### src/rtl/fetch_unit.sv
// Instruction fetch unit: credit-limited request issue, in-order response capture into
// a small {pc, instr} buffer, and redirect handling that drains stale in-flight responses.
module fetch_unit #(
  parameter logic [31:0] RESET_PC = 32'h0000_3000,
  parameter int          DEPTH    = 2
) (
  input  logic        clk,
  input  logic        rst,
  input  logic        redirect_valid,
  input  logic [31:0] redirect_pc,
  output logic        imem_req,
  output logic [31:0] imem_addr,
  input  logic        imem_gnt,
  input  logic        imem_rvalid,
  input  logic [31:0] imem_rdata,
  output logic        instr_valid,
  output logic [31:0] instr,
  output logic [31:0] instr_pc,
  input  logic        instr_ready
);

  localparam int CW = $clog2(DEPTH + 1);
  localparam int PW = (DEPTH > 1) ? $clog2(DEPTH) : 1;

  typedef enum logic {FETCH, FLUSH} state_t;

  state_t        state, state_next;
  logic [31:0]   fetch_pc, fetch_pc_next;
  logic [CW-1:0] outstanding, outstanding_next;
  logic [CW-1:0] drop_cnt, drop_cnt_next;
  logic [CW-1:0] fifo_cnt, fifo_cnt_next;
  logic [PW-1:0] rd_ptr, rd_ptr_next, wr_ptr, wr_ptr_next;
  logic [PW-1:0] tag_rd, tag_rd_next, tag_wr, tag_wr_next;

  logic [31:0]   pc_mem    [DEPTH];
  logic [31:0]   instr_mem [DEPTH];
  logic [31:0]   tag_mem   [DEPTH];

  logic          grant, pop, push, tag_push;
  logic [CW:0]   in_use;
  logic          unused_pc_lo;

  function automatic logic [PW-1:0] ptr_inc(input logic [PW-1:0] p);
    return (p == PW'(DEPTH - 1)) ? '0 : p + PW'(1);
  endfunction

  // Every buffer slot is either filled or already promised to an in-flight request.
  assign in_use      = {1'b0, fifo_cnt} + {1'b0, outstanding};
  assign imem_req    = (state == FETCH) && !rst && (in_use < (CW+1)'(DEPTH));
  assign imem_addr   = fetch_pc;
  assign grant       = imem_req && imem_gnt;

  assign instr_valid = (fifo_cnt != '0);
  assign instr       = instr_mem[rd_ptr];
  assign instr_pc    = pc_mem[rd_ptr];
  assign pop         = instr_valid && instr_ready;

  assign push        = (state == FETCH) && !redirect_valid && imem_rvalid;
  assign tag_push    = grant && !redirect_valid;

  assign unused_pc_lo = ^redirect_pc[1:0];

  // NOTE: every next-value gets its hold value first, so no path leaves a signal
  // unassigned and no latch is inferred.
  always_comb begin
    state_next       = state;
    fetch_pc_next    = fetch_pc;
    outstanding_next = outstanding;
    drop_cnt_next    = drop_cnt;
    fifo_cnt_next    = fifo_cnt;
    rd_ptr_next      = rd_ptr;
    wr_ptr_next      = wr_ptr;
    tag_rd_next      = tag_rd;
    tag_wr_next      = tag_wr;

    case (state)
      FETCH: begin
        if (redirect_valid) begin
          // The pop (if any) still completes; everything behind it is stale.
          fetch_pc_next    = {redirect_pc[31:2], 2'b00};
          fifo_cnt_next    = '0;
          rd_ptr_next      = '0;
          wr_ptr_next      = '0;
          tag_rd_next      = '0;
          tag_wr_next      = '0;
          outstanding_next = '0;
          drop_cnt_next    = outstanding + CW'(grant) - CW'(imem_rvalid);
          if (drop_cnt_next != '0) state_next = FLUSH;
        end else begin
          if (grant) begin
            fetch_pc_next = fetch_pc + 32'd4;
            tag_wr_next   = ptr_inc(tag_wr);
          end
          if (push) begin
            tag_rd_next = ptr_inc(tag_rd);
            wr_ptr_next = ptr_inc(wr_ptr);
          end
          if (pop) rd_ptr_next = ptr_inc(rd_ptr);
          outstanding_next = outstanding + CW'(grant) - CW'(push);
          fifo_cnt_next    = fifo_cnt + CW'(push) - CW'(pop);
        end
      end

      FLUSH: begin
        if (redirect_valid) fetch_pc_next = {redirect_pc[31:2], 2'b00};
        if (imem_rvalid && (drop_cnt != '0)) drop_cnt_next = drop_cnt - CW'(1);
        if (drop_cnt_next == '0) state_next = FETCH;
      end

      default: state_next = FETCH;
    endcase
  end

  // NOTE: state uses non-blocking assignments so every register samples the
  // values of the same clock edge regardless of statement order.
  always_ff @(posedge clk) begin
    if (rst) begin
      state       <= FETCH;
      fetch_pc    <= RESET_PC;
      outstanding <= '0;
      drop_cnt    <= '0;
      fifo_cnt    <= '0;
      rd_ptr      <= '0;
      wr_ptr      <= '0;
      tag_rd      <= '0;
      tag_wr      <= '0;
    end else begin
      state       <= state_next;
      fetch_pc    <= fetch_pc_next;
      outstanding <= outstanding_next;
      drop_cnt    <= drop_cnt_next;
      fifo_cnt    <= fifo_cnt_next;
      rd_ptr      <= rd_ptr_next;
      wr_ptr      <= wr_ptr_next;
      tag_rd      <= tag_rd_next;
      tag_wr      <= tag_wr_next;
    end
  end

  // NOTE: storage arrays are not reset; the counts and pointers define which
  // entries are meaningful, so their contents after reset are don't-care.
  always_ff @(posedge clk) begin
    if (push) begin
      pc_mem[wr_ptr]    <= tag_mem[tag_rd];
      instr_mem[wr_ptr] <= imem_rdata;
    end
    if (tag_push) tag_mem[tag_wr] <= fetch_pc;
  end

endmodule
### config.mk
export PLATFORM = asap7
export DESIGN_NAME = fetch_unit
export DESIGN_NICKNAME = d
export VERILOG_FILES = /design/src/rtl/fetch_unit.sv
export SDC_FILE = /design/constraint.sdc
export NUM_CORES = 1
export LEC_CHECK = 0
export ABC_CLOCK_PERIOD_IN_PS = 281
export BUFFER_PORTS_ARGS = -buffer_cell BUFx2_ASAP7_75t_R
export CORE_ASPECT_RATIO = 1.75
export CORE_MARGIN = 1
export CORE_UTILIZATION = 40
export CORNER = TC
export CTS_BUF_LIST = BUFx16f_ASAP7_75t_R
export DETAILED_ROUTE_END_ITERATION = 8
export SKIP_CTS_REPAIR_TIMING = 1
export SYNTH_ARGS = -nofsm -noshare
export SYNTH_HDL_FRONTEND = slang
export SYNTH_SLANG_ARGS = --single-unit
### constraint.sdc
# times in ps, capacitances in fF
create_clock -name clk -period 281 [get_ports clk]
set_clock_uncertainty 5 [all_clocks]
set_input_delay 56.2 -clock clk [delete_from_list [all_inputs] [get_ports clk]]
set_output_delay 56.2 -clock clk [all_outputs]
set_load 3 [all_outputs]
==> summary.txt, run 1 <==
Power and ir drop
  • Pwr Density: between 15000 and 20000 nW/um2
  • Worst VDD drop: a little under 7000 uV
  • Leak pwr: 193 nW
  • Total chip power: roughly 3.6 mW

STA
  • Achievable Freq: approximately 3000 MHz
  • TNS Setup: -3415 ps
  • Max transition margin: 0.668
  • Final setup fails: roughly 130
  • Worst slew pin tran: between 100 and 150 ps
  • Period utilisation layout: 1.18
  • Final Hold Viols: 0
  • Slew Viols, Final: 0
  • RSZ-0062 raised after global routing: yes
  • Final WS setup: -51.3 ps
  • Final Critical Period: about 330 ps

Global route
  • All-layer global routing usage: 0.0783
  • Number of global-route vias before repair: between 9k and 10k
  • Largest net degree at the start of global routing: just over 60
  • Remaining global-route overflow: 0
  • First-pass GRT wire length: around 5000 um

Drt
  • Drt drc: 0
  • Via count of the routed design: between 10k and 15k
  • DRT iter0 DRCs: around 170
  • Drt first pass iters: 3
  • Wirelength, routed: 3530 um
  • Via/cell ratio: roughly 6.6
  • Antenna-violating nets left: 0
  • Per-cell routed wire length: between 2 and 2.5 um

Die
  • Row count: 96
  • Num ports: roughly 170
  • Die area: about 480 um2
  • Chip Height: 28.2 um
  • Die width: around 17 um
  • Core footprint: slightly below 400 um2
  • Starting density of the core: 0.406

Job
  • Max-cap violations: 0

Place
  • Placed Instances: roughly 1.6k
  • PortBufs: 161
  • Final Wtd Congestion: roughly 0.52
  • Post-DP HPWL: about 2300 um

Synth
  • Post-synth ARST share: 0
  • Yosys reg bits: around 230
  • Synth area leader: DFFHQNx1
  • Synthesized area per cell: about 0.12 um2
  • Most frequent cell after synthesis: DFFHQNx1
  • Primary FF master, synth: DFFHQNx1
  • Ys Warns: 1
  • Top cells by area, synth: DFFHQNx1 42%, OA21x2 12%, NAND2x1 9.7%
  • Synth unique cells: 33
  • Syn Std Cell Area: roughly 160 um2
  • Synth cell count leaders: 227 x DFFHQNx1, 182 x OA21x2, 174 x NAND2x1, 172 x AO21x1, 130 x INVx1
  • Gate Count Post-Synth: approximately 1.3k
  • Top cell type's share of synthesized area: 0.422
  • Sequential area share after synthesis: 0.422

Worst setup path
  • Setup crit end kind: primary output
  • Crit path kind: reg2out
  • Required @ worst endpoint: 220 ps
  • CP startpoint kind: flip-flop
  • CP arrival: about 270 ps
  • Worst Path Max Fanout: 14

Cells and area
  • Antenna cells: 0
  • Share of cells above drive strength 1: 0.436
  • Register area: 66.2 um2
  • Final core occ: 0.509
  • Fillers: between 1.5k and 2k
  • Area delta synth->final: 25.3%
  • Nets@finish: 1567
  • Fin cells: 1695
  • Multi-input gate area: slightly above 80 um2

CTS
  • Clock latency on the worst-skew pair: a little under 70 ps
  • CTS Buffer Depth: 3
  • CTS tree: done
  • TritonCTS buffer count: 13
  • Root Buffer: BUFx16f
  • Clock Sinks: 227
  • Worst-path clk slew: 18 ps
  • H-tree levels: 1

Outcome
  • Status: finished, violations left
  • Failing checks: setup timing

Hold path
  • Worst min path class: in2reg
## cells in the final DEF (no fill, tap or decap), types with 57 or more instances in the layout
cell type	Yosys	layout
AO21x1	172	172
NOR2x1	72	72
NAND2x1	174	125
OA21x2	182	182
BUFx3	10	96
AND2x2	67	64
BUFx2	85	122
DFFHQNx1	227	225
INVx1	130	132
BUFx6f	3	57
## metrics by stage
step / area (um2) / hold slack [ps] / setup WS (ps)
after floorplan: 157 / 59.0 / -20.2
after global placement: 176 / 60.2 / -10.6
after detailed placement: 176 / 60.2 / -11.5
after CTS: 181 / 1.47 / -58.1
after global routing: 197 / 1.86 / -62.0
final: 197 / 5.24 / -51.3
## cell type report
| type | count | area share |
|---|---|---|
| Multi-Input combinational cell | 821 | 0.417 |
| Timing Repair Buffer | 300 | 0.162 |
| Clock buffer | 15 | 0.0245 |
| Tie cell | 4 | 0.000890 |
| Tap cell | 192 | 0.0285 |
| Sequential cell | 227 | 0.337 |
| Inverter | 130 | 0.0290 |
| Clock inverter | 6 | 0.00185 |
## state kept, by name, summed over array words and instances, names as in the netlist, named ones only
name,count
wr_ptr,1
fifo_cnt,2
drop_cnt,2
tag_wr,1
state,1
imem_addr,30
outstanding,2
rd_ptr,1
instr_mem,64
tag_rd,1
tag_mem,60
pc_mem,60
## worst paths after layout
check,from,endpoint,slack [ps],cells past startpoint
setup / recovery,flip-flop,instr[3],-51,6
hold / removal,imem_rdata[2],instr_mem[0][2],5,2
setup reg to reg,state,tag_mem[1][7],-26,8
hold reg to reg,pc_mem[1][19],pc_mem[1][19],60,2
## cells by family after synthesis
logic type	Yosys count	share of synthesized area
compound gates	410	0.260
xor+xnor	4	0.00409
buf+inv	228	0.0841
flops	227	0.422
other cells	1	0.000279
simple gates	402	0.229
## layer usage
metal	global-route usage	vias to the layer above	routed length (um)
M1	-	4599	-
M2	0.182	6111	1360
M3	0.163	426	1840
M4	0.0201	59	247
M5	0.0151	0	84
M6	0	0	0
M7	0	-	0
## critical path, cell delays in order, from the launching register on
cell      delay [ps]
DFFHQNx3          73
BUFx6f            29
BUFx6f            20
BUFx16f           23
NAND2x1           12
OA21x2            23
BUFx3             20
## power breakdown
group | internal (mW) | switching, mW | total (mW) | leakage, nW
registers | 1.46 | 0.174 | 1.63 | 52.0
logic | 0.687 | 0.522 | 1.21 | 133
clock network | 0.376 | 0.338 | 0.715 | 8.01
total | 2.52 | 1.03 | 3.56 | 193
Power figures use the tool's default switching activity.
==> run 2, diff against run 1 <==
- CTS_BUF_LIST: BUFx16f_ASAP7_75t_R -> BUFx4_ASAP7_75t_R
==> run 2 against run 1 <==
  * Largest power group unchanged
  * First-iteration DRC count shrank 14%
  * Global-route usage rose by 0.20 points
  * Final area grew 4.3%
  * Sequential cell count stayed put
  * Via count rose by 5.6%
  * Highest routed layer unchanged
  * Maximum frequency is 9.9% lower
  * The flow still finishes with violations (setup timing)
  * Wire length grew 1.4%
==> summary.txt, run 2 (same netlist as run 1, synthesis figures left out) <==
Outcome
  • Status: finished, violations left
  • Failing checks: setup timing

Cells and area
  • Antenna cells: 0 (unchanged)
  • Commonest non-fill, non-tap cell in the layout: DFFHQNx1
  • Largest register by flop count: instr_mem
  • Fillers: 2040 (+2.5%)
  • Register area: 66.3 um2 (about the same)
  • Nets@finish: 1717 (+9.6%)
  • Max reg flops: 64 (unchanged)
  • Largest regs: instr_mem (64), pc_mem (60), tag_mem (60)
  • Share of cells above drive strength 1: 0.496 (+0.0600)
  • Multi-input gate area: 79.4 um2 (-3.0%)
  • Commonest cells after routing, fill and taps aside: 224 x DFFHQNx1, 212 x BUFx2, 182 x OA21x2
  • Area delta synth->final: 30.7%

Drt
  • Drt first pass iters: 3 (unchanged)
  • Per-cell routed wire length: 1.92 um (-8.1%)
  • DRT iter0 DRCs: 145 (-14%)
  • Via/cell ratio: 6.32 (-4.3%)
  • Wirelength, routed: 3580 um (+1.4%)
  • Antenna-violating nets left: 0 (unchanged)
  • Drt drc: 0 (unchanged)
  • Via count of the routed design: 11.8k (+5.6%)

Global route
  • Largest net degree at the start of global routing: 61 (unchanged)
  • Remaining global-route overflow: 0 (unchanged)
  • M3 usage in global routing: 0.163 (-0.000554)
  • M2 Use GR: 0.181 (-0.000230)
  • GRT M4 Usage: 0.0241 (+0.00406)
  • All-layer global routing usage: 0.0803 (+0.00196)
  • Most Crowded Layer GR: M2
  • Number of global-route vias before repair: 10.1k (+2.2%)
  • First-pass GRT wire length: 5060 um (+1.9%)

STA
  • Period utilisation layout: 1.31 (+0.130)
  • Hold WS: 7.73 ps (+2.50 ps)
  • TNS Setup: -5140 ps (-1725 ps)
  • Achievable Freq: 2710 MHz (-9.9%)
  • Slew Viols, Final: 0 (unchanged)
  • Final setup fails: 113 (-9.6%)
  • Final WS setup: -87.7 ps (-36.4 ps)
  • Max transition margin: 0.659 (-0.00885)
  • Final Hold Viols: 0 (unchanged)
  • Final Critical Period: 369 ps (+36.4 ps)
  • RSZ-0062 raised after global routing: yes
  • Worst slew pin tran: 109 ps (+2.83 ps)

Worst setup path
  • Setup crit end kind: primary output
  • Crit-path cells: BUFx3, BUFx16f, NAND2x1, OA21x2, BUFx2
  • CP arrival: 308 ps (+36 ps)
  • Required @ worst endpoint: 220 ps (about the same)
  • Slowest stage cell, crit path: DFFHQNx3
  • CP max stage delay: 87 ps (+13 ps)
  • Worst Path Max Fanout: 28 (+14)
  • CP startpoint kind: flip-flop
  • Crit path kind: reg2out

CTS
  • Root Buffer: BUFx4
  • Worst-path clk slew: 19 ps (about the same)
  • CTS Buffer Depth: 3 (unchanged)
  • TritonCTS buffer count: 39 (+26)
  • CTS tree: done
  • H-tree levels: 2 (+1)
  • Clock latency on the worst-skew pair: 95 ps (+27 ps)
  • Clock Sinks: 227 (unchanged)

Power and ir drop
  • Worst VDD drop: 5080 uV (-26%)
  • Pwr Density: 17400 nW/um2 (-4.0%)
  • Switching part of the total: 0.291 (+0.000762)
  • Sequential share of power: 0.453 (-0.006)
  • Clock power share: 0.212 (+0.011)
  • Psw: 1.04 mW (+0.41%)
  • Combinational Power Share: 0.335 (-0.005)
  • Pint: 2.52 mW (about the same)
  • Leak pwr: 201 nW (+4.6%)

Hold path
  • Worst min path class: in2reg

Die
  • Num ports: 168 (unchanged)
  • Core footprint: 386 um2 (unchanged)
  • Starting density of the core: 0.406 (unchanged)
  • Chip Height: 28.2 um (unchanged)
  • Die width: 17.0 um (unchanged)
  • Die area: 478 um2 (unchanged)
  • Row count: 96 (unchanged)

Job
  • Max-cap violations: 0 (unchanged)

Place
  • Post-DP HPWL: 2330 um (unchanged)
  • PortBufs: 161 (unchanged)
  • Final Wtd Congestion: 0.517 (unchanged)
==> run 2: changes by cell type in the layout (fill, tap and decap cells not counted), moves of 3 or more <==
cell	change
AND2x4	-3
BUFx10	-3
BUFx12f	-3
BUFx16f	-17
BUFx2	+90
BUFx3	+45
BUFx4	+62
INVx1	-33
INVx2	+27
INVx3	+10
NAND2x1	+32
NAND2x2	-32
==> run 2: per-layer routing <==
metal  up-vias  wire length [um]
M3         475              1830
M7           -                 0
M2        6326              1360
M5           0               114
M1        4921                 -
M4         100               279
M6           0                 0
==> run 2: final timing paths <==
check,from,endpoint,slack (ps),depth (start not counted)
worst max-delay path,flip-flop,instr[4],-88,5
worst min register to register,pc_mem[1][23],pc_mem[1][23],61,2
worst min-delay path,redirect_pc[28],imem_addr[28],8,5
worst max register to register,state,tag_mem[0][8],-18,8
==> run 2: area by class of cell <==
| cell class | count | share of cell area |
|---|---|---|
| Clock buffer | 62 | 0.0309 |
| Clock inverter | 10 | 0.00292 |
| Inverter | 130 | 0.0308 |
| Multi-Input combinational cell | 818 | 0.387 |
| Sequential cell | 227 | 0.323 |
| Tap cell | 192 | 0.0273 |
| Tie cell | 4 | 0.000854 |
| Timing Repair Buffer | 427 | 0.197 |
==> run 2: through the flow <==
| step | util | instance area [um2] | worst slack, ps | total power [mW] | instances |
|---|---|---|---|---|---|
| floorplan | - | 157 | -20.2 | 2.53 | 1275 |
| global placement | 0.456 | 176 | -10.6 | 2.74 | 1618 |
| detailed placement | 0.456 | 176 | -11.5 | 2.75 | 1618 |
| CTS | 0.474 | 183 | -90.3 | 3.48 | 1690 |
| global route | 0.530 | 205 | -103 | 3.69 | 1870 |
| finish | 0.530 | 205 | -87.7 | 3.56 | 1870 |
==> run 2: worst max-delay path, delay by kind of cell (launching register included) <==
family	cells	cell delay, ps
flops	1	87
buf+inv	3	80
compound gates	1	23
simple gates	1	15
==> run 2: power by group through the flow <==
| stage | sequential, mW | clock (mW) | combinational, mW |
|---|---|---|---|
| 2_1_floorplan | 1.64 | 0 | 0.890 |
| 3_3_place_gp | 1.65 | 0 | 1.09 |
| 3_5_place_dp | 1.65 | 0 | 1.10 |
| 4_1_cts | 1.61 | 0.769 | 1.10 |
| 5_1_grt | 1.63 | 0.803 | 1.26 |
| 6_report | 1.61 | 0.755 | 1.19 |
==> run 3, diff against run 2 <==
- BUFFER_PORTS_ARGS: -buffer_cell BUFx2_ASAP7_75t_R -> -buffer_cell BUFx4_ASAP7_75t_R
==> run 3 against run 2 <==
  * The flow still finishes with violations (setup timing)
  * Sequential power hardly changed
  * Power increased by 2.4%
  * Cell count decreased by 0.91%
  * Sequential share of layout area decreased by 1.1 points
  * Highest routed layer unchanged
  * Critical path type unchanged
  * Die area is the same
==> summary.txt, run 3 (same netlist as run 1, synthesis figures left out) <==
Drt
  • Via/cell ratio: 6.38 (+0.94%)
  • Per-cell routed wire length: 1.97 um (+2.6%)
  • DRT iter0 DRCs: 136 (-6.2%)
  • Drt first pass iters: 3 (unchanged)
  • Wirelength, routed: 3650 um (+1.7%)
  • Via count of the routed design: 11.8k (+0.025%)
  • Drt drc: 0 (unchanged)
  • Antenna-violating nets left: 0 (unchanged)

STA
  • Final Critical Period: 361 ps (-7.74 ps)
  • Slew Viols, Final: 0 (unchanged)
  • Achievable Freq: 2770 MHz (+2.1%)
  • Final Hold Viols: 0 (unchanged)
  • Max transition margin: 0.646 (-0.0129)
  • RSZ-0062 raised after global routing: yes
  • Period utilisation layout: 1.28 (-0.0275)
  • Final WS setup: -80.0 ps (+7.74 ps)
  • Worst slew pin tran: 113 ps (+4.12 ps)
  • Final setup fails: 136 (+20%)

Cells and area
  • Area delta synth->final: 35.4%
  • Nets@finish: 1707 (-0.58%)
  • Final core occ: 0.550 (+0.0191)
  • Fillers: 2114 (+3.6%)
  • Finished Cell Area: 212 um2 (+3.6%)
  • Max reg flops: 64 (unchanged)
  • Commonest non-fill, non-tap cell in the layout: DFFHQNx1
  • Largest regs: instr_mem (64), pc_mem (60), tag_mem (60)
  • Multi-input gate area: 81.0 um2 (+2.1%)
  • Antenna cells: 0 (unchanged)
  • Commonest cells after routing, fill and taps aside: 225 x DFFHQNx1, 182 x OA21x2, 172 x AO21x1
  • Largest register by flop count: instr_mem
  • Fin cells: 1853 (-0.91%)
  • Share of cells above drive strength 1: 0.510 (+0.0141)
  • Register area: 66.2 um2 (about the same)

Place
  • PortBufs: 161 (unchanged)
  • Placed Instances: 1616 (-0.12%)
  • Post-DP HPWL: 2340 um (+0.38%)
  • Placement Cell Area: 181 um2 (+2.8%)
  • Final Wtd Congestion: 0.516 (-0.17%)

Worst setup path
  • Crit-path cells: BUFx12f, BUFx6f, BUFx16f, NAND2x1, OA21x2, BUFx4
  • Worst Path Max Fanout: 7 (-75%)
  • WP buf/inv: 4 (+1)
  • CP startpoint kind: flip-flop
  • CP arrival: 300 ps (-8 ps)
  • Slowest stage cell, crit path: DFFHQNx3
  • Crit path kind: reg2out
  • Setup crit end kind: primary output
  • CP max stage delay: 77 ps (-10 ps)
  • Required @ worst endpoint: 220 ps (about the same)
  • CP top delay family: buffers and inverters

Global route
  • Remaining global-route overflow: 0 (unchanged)
  • All-layer global routing usage: 0.0805 (+0.000245)
  • Largest net degree at the start of global routing: 61 (unchanged)
  • Number of global-route vias before repair: 10.2k (+0.39%)
  • First-pass GRT wire length: 5060 um (about the same)

CTS
  • H-tree levels: 2 (unchanged)
  • TritonCTS buffer count: 39 (unchanged)
  • CTS tree: done
  • Clock Sinks: 227 (unchanged)
  • Worst-path clk slew: 19 ps (about the same)
  • CTS Buffer Depth: 3 (unchanged)
  • Clock latency on the worst-skew pair: 92 ps (-3 ps)
  • Root Buffer: BUFx4

Die
  • Chip Height: 28.2 um (unchanged)
  • Starting density of the core: 0.406 (unchanged)
  • Die area: 478 um2 (unchanged)
  • Row count: 96 (unchanged)
  • Core footprint: 386 um2 (unchanged)
  • Die width: 17.0 um (unchanged)
  • Num ports: 168 (unchanged)

Power and ir drop
  • Combinational Power Share: 0.358 (+0.023)
  • Sequential share of power: 0.447 (-0.006)
  • Pwr Density: 17200 nW/um2 (-1.1%)
  • Pint: 2.59 mW (+2.6%)
  • Worst VDD drop: 4860 uV (-4.3%)
  • Psw: 1.06 mW (+2.0%)
  • Switching part of the total: 0.290 (-0.00124)
  • Leak pwr: 217 nW (+7.7%)
  • Clock power share: 0.195 (-0.017)

Outcome
  • Status: finished, violations left
  • Failing checks: setup timing

Hold path
  • Worst min path class: in2reg

Job
  • Max-cap violations: 0 (unchanged)
run 3: cell types whose count changed in the layout (fill, tap and decap cells not counted), sizes merged:
cell | before | now
BUF | 489 | 475
INV | 140 | 138
OR4 | 22 | 21
run 3: worst register-to-register path: stages, from the launching register on:
cell and delay, ps:
DFFHQNx1 60, BUFx3 24, AND4x2 42, NAND3x2 15, OR3x2 51, BUFx3 31
BUFx6f 21, NAND2x1 12, OA21x2 23
run 3: per-layer routing:
metal	vias to the layer above	GRT usage	wire length [um]
M5	0	0.0221	104
M1	4892	-	-
M7	-	0	0
M6	0	0	0
M3	474	0.166	1890
M4	98	0.0234	257
M2	6361	0.181	1390
run 3: per-stage QoR:
stage / power [mW] / setup WS, ps / TNS (ps) / hold slack [ps]
2_1_floorplan: 2.53 / -20.2 / -345 / 59.0
6_report: 3.65 / -80.0 / -5077 / 6.34
5_1_grt: 3.78 / -95.5 / -6644 / 0.624
3_5_place_dp: 2.81 / -11.2 / -268 / 60.2
4_1_cts: 3.50 / -87.7 / -5425 / -20.2
3_3_place_gp: 2.80 / -10.4 / -206 / 60.2
run 3: power by group through the flow:
stage / registers [mW] / clock network (mW) / logic, mW
after global routing: 1.65 / 0.761 / 1.37
final: 1.63 / 0.712 / 1.31
after detailed placement: 1.65 / 0 / 1.16
after floorplan: 1.64 / 0 / 0.890
after global placement: 1.65 / 0 / 1.15
after CTS: 1.61 / 0.725 / 1.17
run 3: path summary, 6_finish.rpt:
path	start	end	slack (ps)	cells after the start
max	flip-flop	instr[22]	-80	6
min	redirect_pc[8]	imem_addr[8]	6	4
max reg2reg	state	tag_mem[0][31]	-14	8
min reg2reg	pc_mem[1][6]	pc_mem[1][6]	60	2
run 3: area by class of cell:
type | instances | share of cell area
multi-input cells | 817 | 0.382
flip-flops and latches | 227 | 0.312
repair buffers | 418 | 0.219
inverters | 130 | 0.0303
clock buffers | 57 | 0.0274
well taps | 192 | 0.0264
clock inverters | 8 | 0.00220
tie cells | 4 | 0.000824
